--- config.mk ---
export PLATFORM = asap7
export DESIGN_NAME = mmio_port_unit
export DESIGN_NICKNAME = d
export VERILOG_FILES = /design/src/rtl/mmio_pkg.sv /design/src/rtl/port_in_sync.sv /design/src/rtl/mmio_port_unit.sv
export SDC_FILE = /design/constraint.sdc
export NUM_CORES = 1
export LEC_CHECK = 0
export BUFFER_PORTS_ARGS = -buffer_cell BUFx2_ASAP7_75t_R
export CAP_MARGIN = 10
export CORE_MARGIN = 2.5
export CORE_UTILIZATION = 60
export CORNER = WC
export CTS_CLUSTER_DIAMETER = 8
export DETAILED_ROUTE_END_ITERATION = 6
export HOLD_SLACK_MARGIN = 5.0
export PLACE_DENSITY = 0.9
export REMOVE_ABC_BUFFERS = 1
export SYNTH_ARGS = -nofsm -noshare
export SYNTH_HDL_FRONTEND = slang
export SYNTH_HIERARCHICAL = 1
export SYNTH_MINIMUM_KEEP_SIZE = 0
export SYNTH_SLANG_ARGS = --single-unit
--- constraint.sdc ---
# times in ps, capacitances in fF
create_clock -name clk -period 1245 [get_ports clk]
set_input_delay 249 -clock clk [delete_from_list [all_inputs] [get_ports clk]]
set_output_delay 249 -clock clk [all_outputs]
set_load 1 [all_outputs]
--- src/rtl/mmio_pkg.sv ---
// mmio_pkg: register offsets, CTRL bit positions and default window base for mmio_port_unit
package mmio_pkg;
   localparam logic [31:0] DEFAULT_BASE = 32'h1001_0100;
   localparam logic [4:0] OFS_PORT_OUT = 5'h00;
   localparam logic [4:0] OFS_PORT_IN  = 5'h04;
   localparam logic [4:0] OFS_EDGE     = 5'h08;
   localparam logic [4:0] OFS_CTRL     = 5'h0C;
   localparam logic [4:0] OFS_CMP      = 5'h10;
   localparam logic [4:0] OFS_CNT      = 5'h14;
   localparam int CTRL_EN     = 0;
   localparam int CTRL_AUTO   = 1;
   localparam int CTRL_IRQEN  = 2;
   localparam int CTRL_STATUS = 3;
endpackage

--- src/rtl/port_in_sync.sv ---
// port_in_sync: multi-flop synchroniser for PortIn plus a prev flop for rising-edge detection
module port_in_sync #(
   parameter int IN_WIDTH    = 8,
   parameter int SYNC_STAGES = 2
) (
   input  logic                clk,
   input  logic                reset,
   input  logic [IN_WIDTH-1:0] port_in,
   output logic [IN_WIDTH-1:0] sync_value,
   output logic [IN_WIDTH-1:0] rise_pulse
);
   logic [SYNC_STAGES-1:0][IN_WIDTH-1:0] chain;
   logic [IN_WIDTH-1:0]                  prev;
   always_ff @(posedge clk or posedge reset) begin
      if (reset) begin
         chain <= '0;
         prev  <= '0;
      end else begin
         chain <= {chain[SYNC_STAGES-2:0], port_in};
         prev  <= chain[SYNC_STAGES-1];
      end
   end
   assign sync_value = chain[SYNC_STAGES-1];
   assign rise_pulse = sync_value & ~prev;
endmodule

--- src/rtl/mmio_port_unit.sv ---
// mmio_port_unit: memory-mapped PortOut/PortIn/edge-flag/timer registers behind the MIPS datapath
module mmio_port_unit
   import mmio_pkg::*;
#(
   parameter logic [31:0] BASE_ADDR   = DEFAULT_BASE,
   parameter int          IN_WIDTH    = 8,
   parameter int          SYNC_STAGES = 2
) (
   input  logic                clk,
   input  logic                reset,
   input  logic                MemWrite,
   input  logic                MemRead,
   input  logic [31:0]         Address,
   input  logic [31:0]         WriteData,
   output logic [31:0]         ReadData,
   output logic                Hit,
   input  logic [IN_WIDTH-1:0] PortIn,
   output logic [31:0]         PortOut,
   output logic                TimerIRQ
);
   logic [IN_WIDTH-1:0] sync_value, rise_pulse, edge_q;
   logic [31:0]         cmp_q, cnt_q, ctrl_val, reg_val;
   logic                en_q, auto_q, irqen_q, status_q;
   logic [4:0]          ofs;
   logic                wr, wr_port, wr_edge, wr_ctrl, wr_cmp, wr_cnt, match;

   port_in_sync #(.IN_WIDTH(IN_WIDTH), .SYNC_STAGES(SYNC_STAGES)) u_sync (
      .clk       (clk),
      .reset     (reset),
      .port_in   (PortIn),
      .sync_value(sync_value),
      .rise_pulse(rise_pulse)
   );

   assign ofs = Address[4:0];
   // word-aligned offsets 0x00..0x14 are exactly the six mapped registers
   assign Hit = (Address[31:5] == BASE_ADDR[31:5]) && (Address[1:0] == 2'b00) && (ofs <= OFS_CNT);

   always_comb begin
      ctrl_val              = '0;
      ctrl_val[CTRL_EN]     = en_q;
      ctrl_val[CTRL_AUTO]   = auto_q;
      ctrl_val[CTRL_IRQEN]  = irqen_q;
      ctrl_val[CTRL_STATUS] = status_q;
      reg_val = ofs == OFS_PORT_OUT ? PortOut :
                ofs == OFS_PORT_IN  ? 32'(sync_value) :
                ofs == OFS_EDGE     ? 32'(edge_q) :
                ofs == OFS_CTRL     ? ctrl_val :
                ofs == OFS_CMP      ? cmp_q : cnt_q;
   end

   assign ReadData = (MemRead && Hit) ? reg_val : '0;
   assign wr       = MemWrite && Hit;
   assign wr_port  = wr && ofs == OFS_PORT_OUT;
   assign wr_edge  = wr && ofs == OFS_EDGE;
   assign wr_ctrl  = wr && ofs == OFS_CTRL;
   assign wr_cmp   = wr && ofs == OFS_CMP;
   assign wr_cnt   = wr && ofs == OFS_CNT;
   assign match    = en_q && cnt_q == cmp_q;
   assign TimerIRQ = status_q && irqen_q;

   always_ff @(posedge clk or posedge reset) begin
      if (reset) begin
         PortOut  <= '0;
         edge_q   <= '0;
         cmp_q    <= '0;
         cnt_q    <= '0;
         en_q     <= 1'b0;
         auto_q   <= 1'b0;
         irqen_q  <= 1'b0;
         status_q <= 1'b0;
      end else begin
         if (wr_port) PortOut <= WriteData;
         if (wr_cmp) cmp_q <= WriteData;
         // a fresh rising edge beats a simultaneous W1C of the same bit
         edge_q   <= (edge_q & ~(wr_edge ? WriteData[IN_WIDTH-1:0] : '0)) | rise_pulse;
         cnt_q    <= wr_cnt ? WriteData : match ? '0 : en_q ? cnt_q + 32'd1 : cnt_q;
         en_q     <= wr_ctrl ? WriteData[CTRL_EN] : match ? auto_q : en_q;
         status_q <= match || (status_q && !(wr_ctrl && WriteData[CTRL_STATUS]));
         if (wr_ctrl) begin
            auto_q  <= WriteData[CTRL_AUTO];
            irqen_q <= WriteData[CTRL_IRQEN];
         end
      end
   end
endmodule

# ---- Yosys cells after proc, flatten, opt, wreduce, memory -nomap -nowiden
# Index checks and enable logic that the tools add are counted.
dict set report totals {
  reg_bits 132
  in_bits 76
  out_inout_bits 66
}
dict set report classes {
  n_addsub 1
  n_lt_le_gt_ge 1
  eq_ne 7
  muxes 12
  bitwise_logic 5
  reduce_logical 19
}
# operator n
set ops {}
lappend ops {{$mux 32} 9}
lappend ops {{$add 32x1->32 const B} 1}
lappend ops {{$eq 32x32->1} 1}
lappend ops {{$eq 27x24->1 const B} 1}
lappend ops {{$and 8x8->8} 2}
lappend ops {{$not 8->8} 2}
lappend ops {{$logic_and 1x1->1} 13}
lappend ops {{$eq 5x4->1 const B} 2}
lappend ops {{$eq 5x5->1 const B} 2}
lappend ops {{$mux 8} 1}
lappend ops {{$or 8x8->8} 1}
lappend ops {{$eq 5x3->1 const B} 1}
lappend ops {{$le 5x5->1 const B} 1}
lappend ops {{$logic_not 5->1} 1}
lappend ops {{$reduce_bool 3->1} 1}
lappend ops {{$logic_not 2->1} 1}
lappend ops {{$mux 1} 2}
lappend ops {{$reduce_bool 2->1} 1}
lappend ops {{$logic_not 1->1} 1}
lappend ops {{$logic_or 1x1->1} 1}

# ---- Logic depth before layout (Yosys ltp)
# Gate-level depths: netlist of the first run.
dict set report depth {
  word_depth 9
  mapped_depth 9
}

# ---- Hierarchy
# The synthesis of the first run kept the hierarchy.
# mod instances cells_each area_each_um2 seq_area_each_um2
set modules_own_cells {}
lappend modules_own_cells {mmio_port_unit 1 827 107.017 40.941}
lappend modules_own_cells {port_in_sync 1 58 11.985 9.098}

# ---- Worst setup path before layout of the first run
# No wires, ideal clock.
dict set report synth_timing {
  path_kind {input to output}
  from {input port Address[27]}
  to {output port ReadData[11]}
  arrival_time_ps 680.4
  setup_slack_ps 315.6
  path_stages 8
  cell_sequence {OR4x1 > OR5x1 > OR5x1 > NOR2x1 > AND3x1 > BUFx2 > BUFx2 > AND2x2}
}
dict set report synth_via {
  elab_chain_cells 5
}
# element line_no
set synth_lines {}
lappend synth_lines {{from (decl)} mmio_port_unit.sv:13} ;# input logic [31:0] Address,
lappend synth_lines {{$eq 27x24->1} mmio_port_unit.sv:37} ;# assign Hit = (Address[31:5] == BASE_ADDR[31:5]) && (Address[1:0] == 2'b00) && (ofs <= OFS_CNT);
lappend synth_lines {{$logic_and 1x1->1 (2 in a row)} mmio_port_unit.sv:37}
lappend synth_lines {{$logic_and 1x1->1} mmio_port_unit.sv:52} ;# assign ReadData = (MemRead && Hit) ? reg_val : '0;
lappend synth_lines {{$mux 32} mmio_port_unit.sv:52}
lappend synth_lines {{to (decl)} mmio_port_unit.sv:15} ;# output logic [31:0] ReadData,
# No other way between the ends.

# ---- Worst setup path after layout of the first run
dict set report layout_timing {
  from {input port Address[27]}
  to {output port ReadData[8]}
}
# The elaborated chain is that of the path after synthesis.

==> results of run 1 <==
==> through the flow <==
stage | setup WS (ps) | util (%) | area [µm²] | hold WS, ps
after floorplan | 172.1 | - | 119.5 | 67.23
after global placement | 207.5 | 69.20 | 133.8 | 67.63
after detailed placement | 196.2 | 69.20 | 133.8 | 68.67
after CTS | 197.8 | 72.14 | 139.5 | 64.62
after global routing | 170.3 | 72.14 | 139.5 | 69.21
final | 192.8 | 72.14 | 139.5 | 64.38
==> state kept, by name, indices dropped and copies added, names as in the netlist, 8 cells and up <==
name,count
PortOut,32
cmp_q,32
cnt_q,32
edge_q,8
u_sync/chain,8
u_sync/prev,8
u_sync/sync_value,8
==> worst reg2reg max path, stage delays in order, from the launching register on <==
cell and delay, ps:
DFFASRHQNx1 126, XOR2x2 65, OR4x1 64, OR5x1 80, OR4x1 71, OA22x2 116, OA211x2 109, OR3x1 46
==> final timing paths <==
path,end,slack (ps),depth (start not counted)
max,ReadData[8],193,9
min,u_sync/sync_value[0],64,1
min in group asynchronous,edge_q[7],176,2
min reg2reg,u_sync/sync_value[0],64,1
max in group asynchronous,cmp_q[12],844,3
max reg2reg,cnt_q[31],557,7
==> layer usage <==
metal / share of wire, % / GRT usage, %
M2: 30 / 21.50
M3: 48 / 19.80
M4: 19 / 4.971
M5: 2.9 / 2.124
M6: 0 / 0
M7: 0 / 0
==> area by class of cell <==
cell class,count,area [µm²]
Sequential cell,132,50.04
Tap cell,102,2.974
Clock inverter,15,2.318
Multi-Input combinational cell,567,58.31
Tie cell,132,5.774
Fill cell,939,53.86
Clock buffer,17,3.368
Timing Repair Buffer,154,11.27
Inverter,115,5.424
==> power groups by stage <==
stage               Combinational, W  Sequential (W)   Clock, W
finish                     0.0000155       0.0000669  0.0000965
floorplan                 0.00000897       0.0000686          0
global placement           0.0000150       0.0000684          0
global route               0.0000163       0.0000669  0.0000996
detailed placement         0.0000151       0.0000684          0
CTS                        0.0000152       0.0000669  0.0000962
==> Yosys cell counts, types with 23 or more instances <==
master       number  area share, %
DFFASRHQNx1     132             42
INVx1           107            3.9
OA21x2           86            7.4
NAND2x1          81            6.0
BUFx2            66            4.0
AO21x1           65            4.8
AND2x2           40            2.9
AO32x1           33            3.2
OR3x1            33            2.4
OR4x1            27            2.3
AND3x1           26            1.9
AO22x1           25            2.8
NOR2x1           23            1.7
==> logic make-up after synthesis <==
kind of cell    Yosys count
compound gates          269
xor+xnor                 14
buf+inv                 184
flops                   132
other cells               2
simple gates            284
==> flow_metrics.py, run 1 <==
metrics = {
    "run_status": {
        "status": "complete, no violations",
    },
    "worst_hold_path": {
        "holdCritPathClass": "flop to flop",
        "holdCritStartpoint": "u_sync/chain[0]",
    },
    "floorplanning": {
        "die_w_um": 19.08,
        "core_um2": 193.3,
        "dieArea_um2": 364.2,
        "initial_core_util_pct": 61.55,
        "pin_count": 142,
        "fp.dieH_um": 19.08,
        "rows": 51,
    },
    "sta": {
        "finalCriticalPeriod_ps": 1052,
        "tightest_slew_ps": 251.2,
        "fmax_ghz": 0.9503,
        "final_max_slew_viol_count": 0,
        "finalHoldViolCount": 0,
        "slew_headroom_pct": 21.50,
        "setup_violations": 0,
        "post-route-period-util_pct": 84.52,
        "grt_setup_unrepaired": "false",
        "skew_ps": 8.010,
        "setup_tns_ps": 0,
    },
    "drt": {
        "antenna_left": 0,
        "routed-wl-m4_um": 569,
        "dr_wl_m3_um": 1478,
        "vias": 9673,
        "drc_errors": 0,
        "via_per_inst": 7.839,
        "firstDrtPassIters": 4,
        "wl_um": 3065,
        "m2Wirelength_um": 928,
        "drt-initial-drc-count": 320,
        "wire_per_inst_um": 2.484,
    },
    "worst_setup_path": {
        "path_delay_family": "simple AND/OR/NAND/NOR gates",
        "startpoint": "Address[27]",
        "cp_slowest_stage_delay_ps": 98,
        "cp-start-kind": "input pin",
        "crit_type": "input pin to output port",
        "worstPathRequired_ps": 996,
        "critPathBufInv": 3,
        "reg2reg_from": "cnt_q[6]",
        "cp_slowest_cell": "AND3x1",
        "worstPathCellList": "BUFx2, OR4x1, OR5x1, OR5x1, NOR2x1, AND3x1, BUFx3, AND2x2, BUFx2",
        "crit_path_end_kind": "output port",
        "path_max_fanout": 21,
        "worstPathArrival_ps": 803,
    },
    "pwr": {
        "pwr-share-clk_pct": 53.9,
        "sw_frac_of_total_pct": 31.46,
        "power_w": 0.0001788,
        "p_int_w": 0.0001209,
        "p_sw_w": 0.00005627,
        "p_comb_share_pct": 8.7,
        "powerDensity_mw_per_mm2": 1282,
        "share_seq_of_total_power_pct": 37.4,
        "ir_worst_vdd_mv": 0.8122,
        "power.leakage_nw": 1677,
    },
    "clock_network": {
        "ctsRootBufferMaster": "BUFx4",
        "cts_resized": 0,
        "clk_latency_ps": 125,
        "cts_hold_buf": 0,
        "clock-sinks": 132,
        "clockBufferDepth": 2,
        "clk_pin_slew_worst_paths_ps": 24,
        "cts_setup_buffers": 0,
        "htreeDepth": 4,
        "cts_buffers": 17,
        "cts_tree": "built",
    },
    "finish": {
        "final_common_cell": "BUFx2",
        "area_growth_pct": 17.20,
        "layout_common_cells": "151 x BUFx2, 132 x DFFASRHQNx1, 132 x TIEHIx1, 106 x INVx1, 86 x OA21x2",
        "n_antenna_cell": 0,
        "finalNonFillerCells": 1234,
        "fin_nets": 1195,
        "drive_gt1_share_pct": 32.95,
    },
    "synthesis": {
        "syn_area_um2": 119.0,
        "synthAdderAreaFrac_pct": 0,
        "ys_seq_area_share_pct": 42.05,
        "synth-simple-area-share_pct": 22.22,
        "ys_warn_count": 33,
        "synth_compound_area_share_pct": 24.88,
        "synth-main-ff-cell": "DFFASRHQNx1",
        "synth_xor_area_share_pct": 1.887,
        "syn_area_per_cell_um2": 0.1345,
        "synth_cell_types": 32,
        "async_flop_share_pct": 100.0,
        "ys_ff_latch": 132,
        "synth_comb_area_leader": "compound AO/OA/AOI/OAI gates",
        "netlist_instances": 885,
    },
    "place": {
        "port_buffers": 141,
        "place_hpwl_um": 2259,
        "dp_cells": 1202,
        "place_congestion": 0.5986,
    },
    "global_routing": {
        "grt_pass1_wl_um": 4685,
        "overflow": 0,
        "first_global_vias": 8540,
        "grtUsageTotal_pct": 9.916,
        "grt_max_degree": 61,
    },
    "flow_run": {
        "cap_violations": 0,
    },
}
(Power assumes the default switching activity.)
==> run 2: changes to the inputs <==
- CORE_UTILIZATION: 60 -> 53
- PLACE_DENSITY: 0.9 -> 0.84
- clock period: 1245 -> 930 ps (I/O delays scaled with it)
==> run 2 against run 1 <==
Routed wire length hardly changed; hold slack worse by 6.3 ps; sequential share of layout area is 0.26 points lower; first-iteration DRC count is 5.3% higher; combinational power is 31% higher; via count is 0.89% lower; power is 37% higher; non-clock buffer count is 2 higher; global-route usage is 0.94 points lower; count of clock-buffer cells in the layout is 2 higher; critical path depth stayed put.
==> flow_metrics.py, run 2 (synthesized netlist as in run 1, its figures left out) <==
metrics = {
    "pwr": {
        "p_int_w": 0.0001684,
        "p_comb_share_pct": 8.3,
        "power.leakage_nw": 1696,
        "powerDensity_mw_per_mm2": 1749,
        "pwr-share-clk_pct": 55.4,
        "sw_frac_of_total_pct": 30.79,
        "ir_worst_vdd_mv": 0.8169,
        "share_seq_of_total_power_pct": 36.4,
        "p_sw_w": 0.00007567,
    },
    "global_routing": {
        "use_m4_pct": 4.379,
        "grtUsageTotal_pct": 8.974,
        "overflow": 0,
        "grt_pass1_wl_um": 4675,
        "grt_max_degree": 58,
        "grt_use_m3_pct": 17.79,
        "first_global_vias": 8465,
        "busiest_layer": "M2",
        "use_m2_pct": 19.35,
    },
    "drt": {
        "antenna_left": 0,
        "drc_errors": 0,
        "vias": 9587,
        "wire_per_inst_um": 2.469,
        "firstDrtPassIters": 4,
        "drt-initial-drc-count": 337,
        "via_per_inst": 7.719,
        "wl_um": 3066,
    },
    "clock_network": {
        "htreeDepth": 4,
        "clockBufferDepth": 2,
        "cts_resized": 0,
        "ctsRootBufferMaster": "BUFx4",
        "cts_buffers": 17,
        "cts_hold_buf": 0,
        "clk_pin_slew_worst_paths_ps": 25,
        "cts_setup_buffers": 0,
        "clk_latency_ps": 127,
        "cts_tree": "built",
        "clock-sinks": 132,
    },
    "sta": {
        "setup_violations": 0,
        "finalCriticalPeriod_ps": 831.5,
        "slew_headroom_pct": 26.00,
        "finalHoldViolCount": 0,
        "post-route-period-util_pct": 89.41,
        "final_max_slew_viol_count": 0,
        "skew_ps": 7.720,
        "grt_setup_unrepaired": "false",
        "tightest_slew_ps": 236.8,
        "fmax_ghz": 1.203,
    },
    "floorplanning": {
        "dieArea_um2": 399.4,
        "die_w_um": 19.98,
        "pin_count": 142,
        "initial_core_util_pct": 54.76,
        "core_um2": 217.3,
        "fp.dieH_um": 19.98,
        "rows": 54,
    },
    "finish": {
        "layout_common_cells": "151 x BUFx2, 132 x DFFASRHQNx1, 132 x TIEHIx1, 106 x INVx1, 86 x OA21x2",
        "finalNonFillerCells": 1242,
        "drive_gt1_share_pct": 33.07,
        "final_common_cell": "BUFx2",
        "fin_nets": 1197,
        "area_growth_pct": 18.06,
        "utilization_pct": 64.65,
        "top_regs": "PortOut x32, cmp_q x32, cnt_q x32",
        "n_antenna_cell": 0,
    },
    "worst_setup_path": {
        "path_max_fanout": 32,
        "worstPathArrival_ps": 646,
        "worstPathRequired_ps": 744,
        "reg2reg_depth": 7,
        "r2r_slack_ps": 245,
        "reg2reg_to": "cnt_q[31]",
        "cp-start-kind": "input pin",
        "reg2reg_from": "cnt_q[6]",
        "crit_path_end_kind": "output port",
        "crit_type": "input pin to output port",
    },
    "run_status": {
        "status": "complete, no violations",
    },
    "worst_hold_path": {
        "hold_path_depth": 1,
        "holdCritStartpoint": "PortIn[5]",
        "holdCritPathClass": "input pin to flop",
        "whs_endpoint": "u_sync/chain[5]",
    },
    "place": {
        "place_hpwl_um": 2287,
        "port_buffers": 141,
        "place_congestion": 0.5770,
        "dp_cells": 1210,
    },
    "flow_run": {
        "cap_violations": 0,
    },
}
==> run 2: changes by cell type in the layout (fill, tap and decap cells not counted) <==
cell	change
BUFx5	+2
BUFx6f	+2
INVx3	-2
BUFx3	-2
CKINVDCx6p67	+1
BUFx10	+2
INVx6	-1
==> run 2: per-layer routing <==
| metal | wire length, µm | up-vias |
|---|---|---|
| M1 | - | 3427 |
| M5 | 104 | 2 |
| M6 | 2 | 0 |
| M3 | 1459 | 921 |
| M7 | 0 | - |
| M4 | 515 | 107 |
| M2 | 984 | 5130 |
==> run 2: area by class of cell <==
class,count,area [µm²]
Fill cell,1102,76.81
Tie cell,132,5.774
Clock buffer,19,3.776
Sequential cell,132,50.04
Timing Repair Buffer,156,11.62
Inverter,115,5.424
Clock inverter,13,2.406
Tap cell,108,3.149
Multi-Input combinational cell,567,58.31
==> run 2: power by group through the flow <==
| stage | combinational, W | sequential (W) | clock [W] |
|---|---|---|---|
| final | 0.0000203 | 0.0000894 | 0.000136 |
| after global routing | 0.0000215 | 0.0000894 | 0.000140 |
| after CTS | 0.0000201 | 0.0000894 | 0.000136 |
| after detailed placement | 0.0000200 | 0.0000915 | 0 |
| after global placement | 0.0000199 | 0.0000914 | 0 |
| after floorplan | 0.0000117 | 0.0000917 | 0 |
==> run 2: how the worst max path moves through the flow <==
stage	from	to	slack, ps	cells past startpoint
3_5_place_dp	Address[27]	ReadData[6]	93	9
3_3_place_gp	Address[27]	ReadData[6]	98	9
5_1_grt	Address[27]	ReadData[6]	75	9
4_1_cts	Address[27]	ReadData[6]	93	9
6_report	Address[27]	ReadData[2]	99	9
2_1_floorplan	Address[10]	cmp_q[0]	-80	7
==> run 2: critical path, cell delays in order <==
cell     delay (ps)
BUFx2            25
OR4x1            57
OR5x1            72
OR5x1            81
NOR2x1           23
AND3x1           38
BUFx3            68
OA211x2          60
BUFx2            31
==> run 2: per-stage QoR <==
stage               worst slack, ps  TNS [ps]  power [W]  hold WS [ps]  area (µm²)
floorplan                    -79.87     -1968  0.0001034         67.23       119.5
global placement              97.59         0  0.0001113         67.30       134.3
detailed placement            93.31         0  0.0001115         68.28       134.3
CTS                           92.99         0  0.0002452         57.18       140.5
global route                  75.20         0  0.0002513         52.21       140.5
finish                        98.50         0  0.0002457         58.11       140.5
==> run 3: changes to the inputs <==
- PLACE_DENSITY: 0.84 -> 0.79
==> run 3 against run 2 <==
Maximum frequency down 3.6%; sequential cell count is the same; die area did not move; first-iteration DRC count fell by 1.5%; largest power group unchanged; clock power increased by 3%; largest cell class unchanged; sequential share of layout area is 0.26 points lower; final area grew 0.74%; global-route usage increased by 0.098 points.
==> flow_metrics.py, run 3 (synthesized netlist as in run 1, its figures left out) <==
metrics = {
    "sta": {
        "grt_setup_unrepaired": "false",
        "skew_ps": 10.40,
        "slew_headroom_pct": 16.20,
        "tightest_slew_ps": 268.2,
        "finalHoldViolCount": 0,
        "fmax_ghz": 1.159,
        "final_max_slew_viol_count": 0,
        "finalCriticalPeriod_ps": 862.6,
        "setup_violations": 0,
        "post-route-period-util_pct": 92.75,
    },
    "run_status": {
        "status": "complete, no violations",
    },
    "clock_network": {
        "ctsRootBufferMaster": "BUFx4",
        "cts_hold_buf": 0,
        "cts_resized": 0,
        "cts_buffers": 17,
        "clk_pin_slew_worst_paths_ps": 27,
        "clk_latency_ps": 127,
        "htreeDepth": 4,
        "clock-sinks": 132,
        "cts_tree": "built",
        "cts_setup_buffers": 0,
        "clockBufferDepth": 2,
    },
    "pwr": {
        "power_w": 0.0002496,
        "ir_worst_vdd_mv": 1.139,
        "powerDensity_mw_per_mm2": 1764,
        "power.leakage_nw": 1702,
    },
    "floorplanning": {
        "rows": 54,
        "die_w_um": 19.98,
        "core_um2": 217.3,
        "dieArea_um2": 399.4,
        "initial_core_util_pct": 54.76,
        "pin_count": 142,
        "fp.dieH_um": 19.98,
    },
    "drt": {
        "firstDrtPassIters": 4,
        "drc_errors": 0,
        "via_per_inst": 7.699,
        "vias": 9578,
        "drt-initial-drc-count": 332,
        "wl_um": 3119,
        "antenna_left": 0,
        "wire_per_inst_um": 2.507,
    },
    "worst_setup_path": {
        "crit_type": "input pin to output port",
        "worstPathRequired_ps": 744,
        "crit_path_end_kind": "output port",
        "cp-start-kind": "input pin",
        "path_max_fanout": 21,
        "worstPathArrival_ps": 677,
    },
    "place": {
        "place_hpwl_um": 2324,
        "dp_cells": 1212,
        "place_congestion": 0.5820,
        "port_buffers": 141,
    },
    "finish": {
        "layout_common_cells": "151 x BUFx2, 132 x DFFASRHQNx1, 132 x TIEHIx1, 106 x INVx1, 86 x OA21x2",
        "final_common_cell": "BUFx2",
        "drive_gt1_share_pct": 33.19,
        "multi_input_area_um2": 58.31,
        "finalNonFillerCells": 1244,
        "top_regs": "PortOut x32, cmp_q x32, cnt_q x32",
        "area_growth_pct": 18.93,
        "regArea_um2": 50.04,
        "fin_nets": 1199,
        "n_antenna_cell": 0,
        "fill_cells": 1107,
    },
    "worst_hold_path": {
        "holdCritPathClass": "input pin to flop",
    },
    "global_routing": {
        "grt_pass1_wl_um": 4696,
        "overflow": 0,
        "grt_max_degree": 62,
        "grtUsageTotal_pct": 9.071,
        "first_global_vias": 8577,
    },
    "flow_run": {
        "cap_violations": 0,
    },
}
-- run 3: changes by cell type in the layout (fill, tap and decap cells not counted) --
cell | before | now
BUFx10 | 18 | 16
BUFx3 | 1 | 4
BUFx6f | 2 | 1
CKINVDCx10 | 0 | 1
CKINVDCx5p33 | 4 | 2
CKINVDCx6p67 | 1 | 5
CKINVDCx8 | 0 | 1
INVx3 | 1 | 0
INVx4 | 12 | 9
INVx6 | 2 | 4
-- run 3: final timing paths --
kind                            slack (ps)              endpoint  cells past startpoint            start
worst max-delay path                    67          ReadData[17]                      9      Address[27]
max in group asynchronous              604            PortOut[9]                      3            reset
min in group asynchronous              106             edge_q[7]                      2            reset
worst min register to register          64  u_sync/sync_value[6]                      1  u_sync/chain[6]
worst max register to register         250             cnt_q[31]                      7         cnt_q[6]
worst min-delay path                    59       u_sync/chain[7]                      1        PortIn[7]
-- run 3: report_power, final --
part           switching, W  leakage (nW)  total [W]  internal [W]
clock network     0.0000694           104   0.000140     0.0000703
registers       0.000000695           295  0.0000893     0.0000884
logic             0.0000128          1300  0.0000204    0.00000634
-- run 3: area by class of cell --
class	count	share of cell area, %
Multi-Input combinational cell	567	41.20
Sequential cell	132	35.36
Timing Repair Buffer	158	8.293
Tie cell	132	4.080
Inverter	115	3.832
Clock inverter	15	2.637
Clock buffer	17	2.380
Tap cell	108	2.225
-- run 3: metal layers --
metal	GRT usage (%)	wire length, µm
M7	0	0
M6	0	0
M5	1.867	87
M4	4.513	514
M3	18.21	1500
M2	19.60	1017
-- run 3: through the flow --
stage | instance area (µm²) | setup TNS (ps) | hold WS [ps] | util, % | worst slack [ps]
floorplan | 119.5 | -1968 | 67.23 | - | -79.87
global placement | 134.4 | 0 | 68.12 | 61.86 | 75.17
detailed placement | 134.4 | 0 | 68.59 | 61.86 | 69.07
CTS | 141.5 | 0 | 55.78 | 65.13 | 68.53
global route | 141.5 | 0 | 49.97 | 65.13 | 50.33
finish | 141.5 | 0 | 59.12 | 65.13 | 67.41
-- run 3: critical path, stage by stage --
cell,delay (ps)
BUFx2,26
OR4x1,59
OR5x1,72
OR5x1,81
NOR2x1,23
AND3x1,77
BUFx3,77
AND2x2,42
BUFx2,28
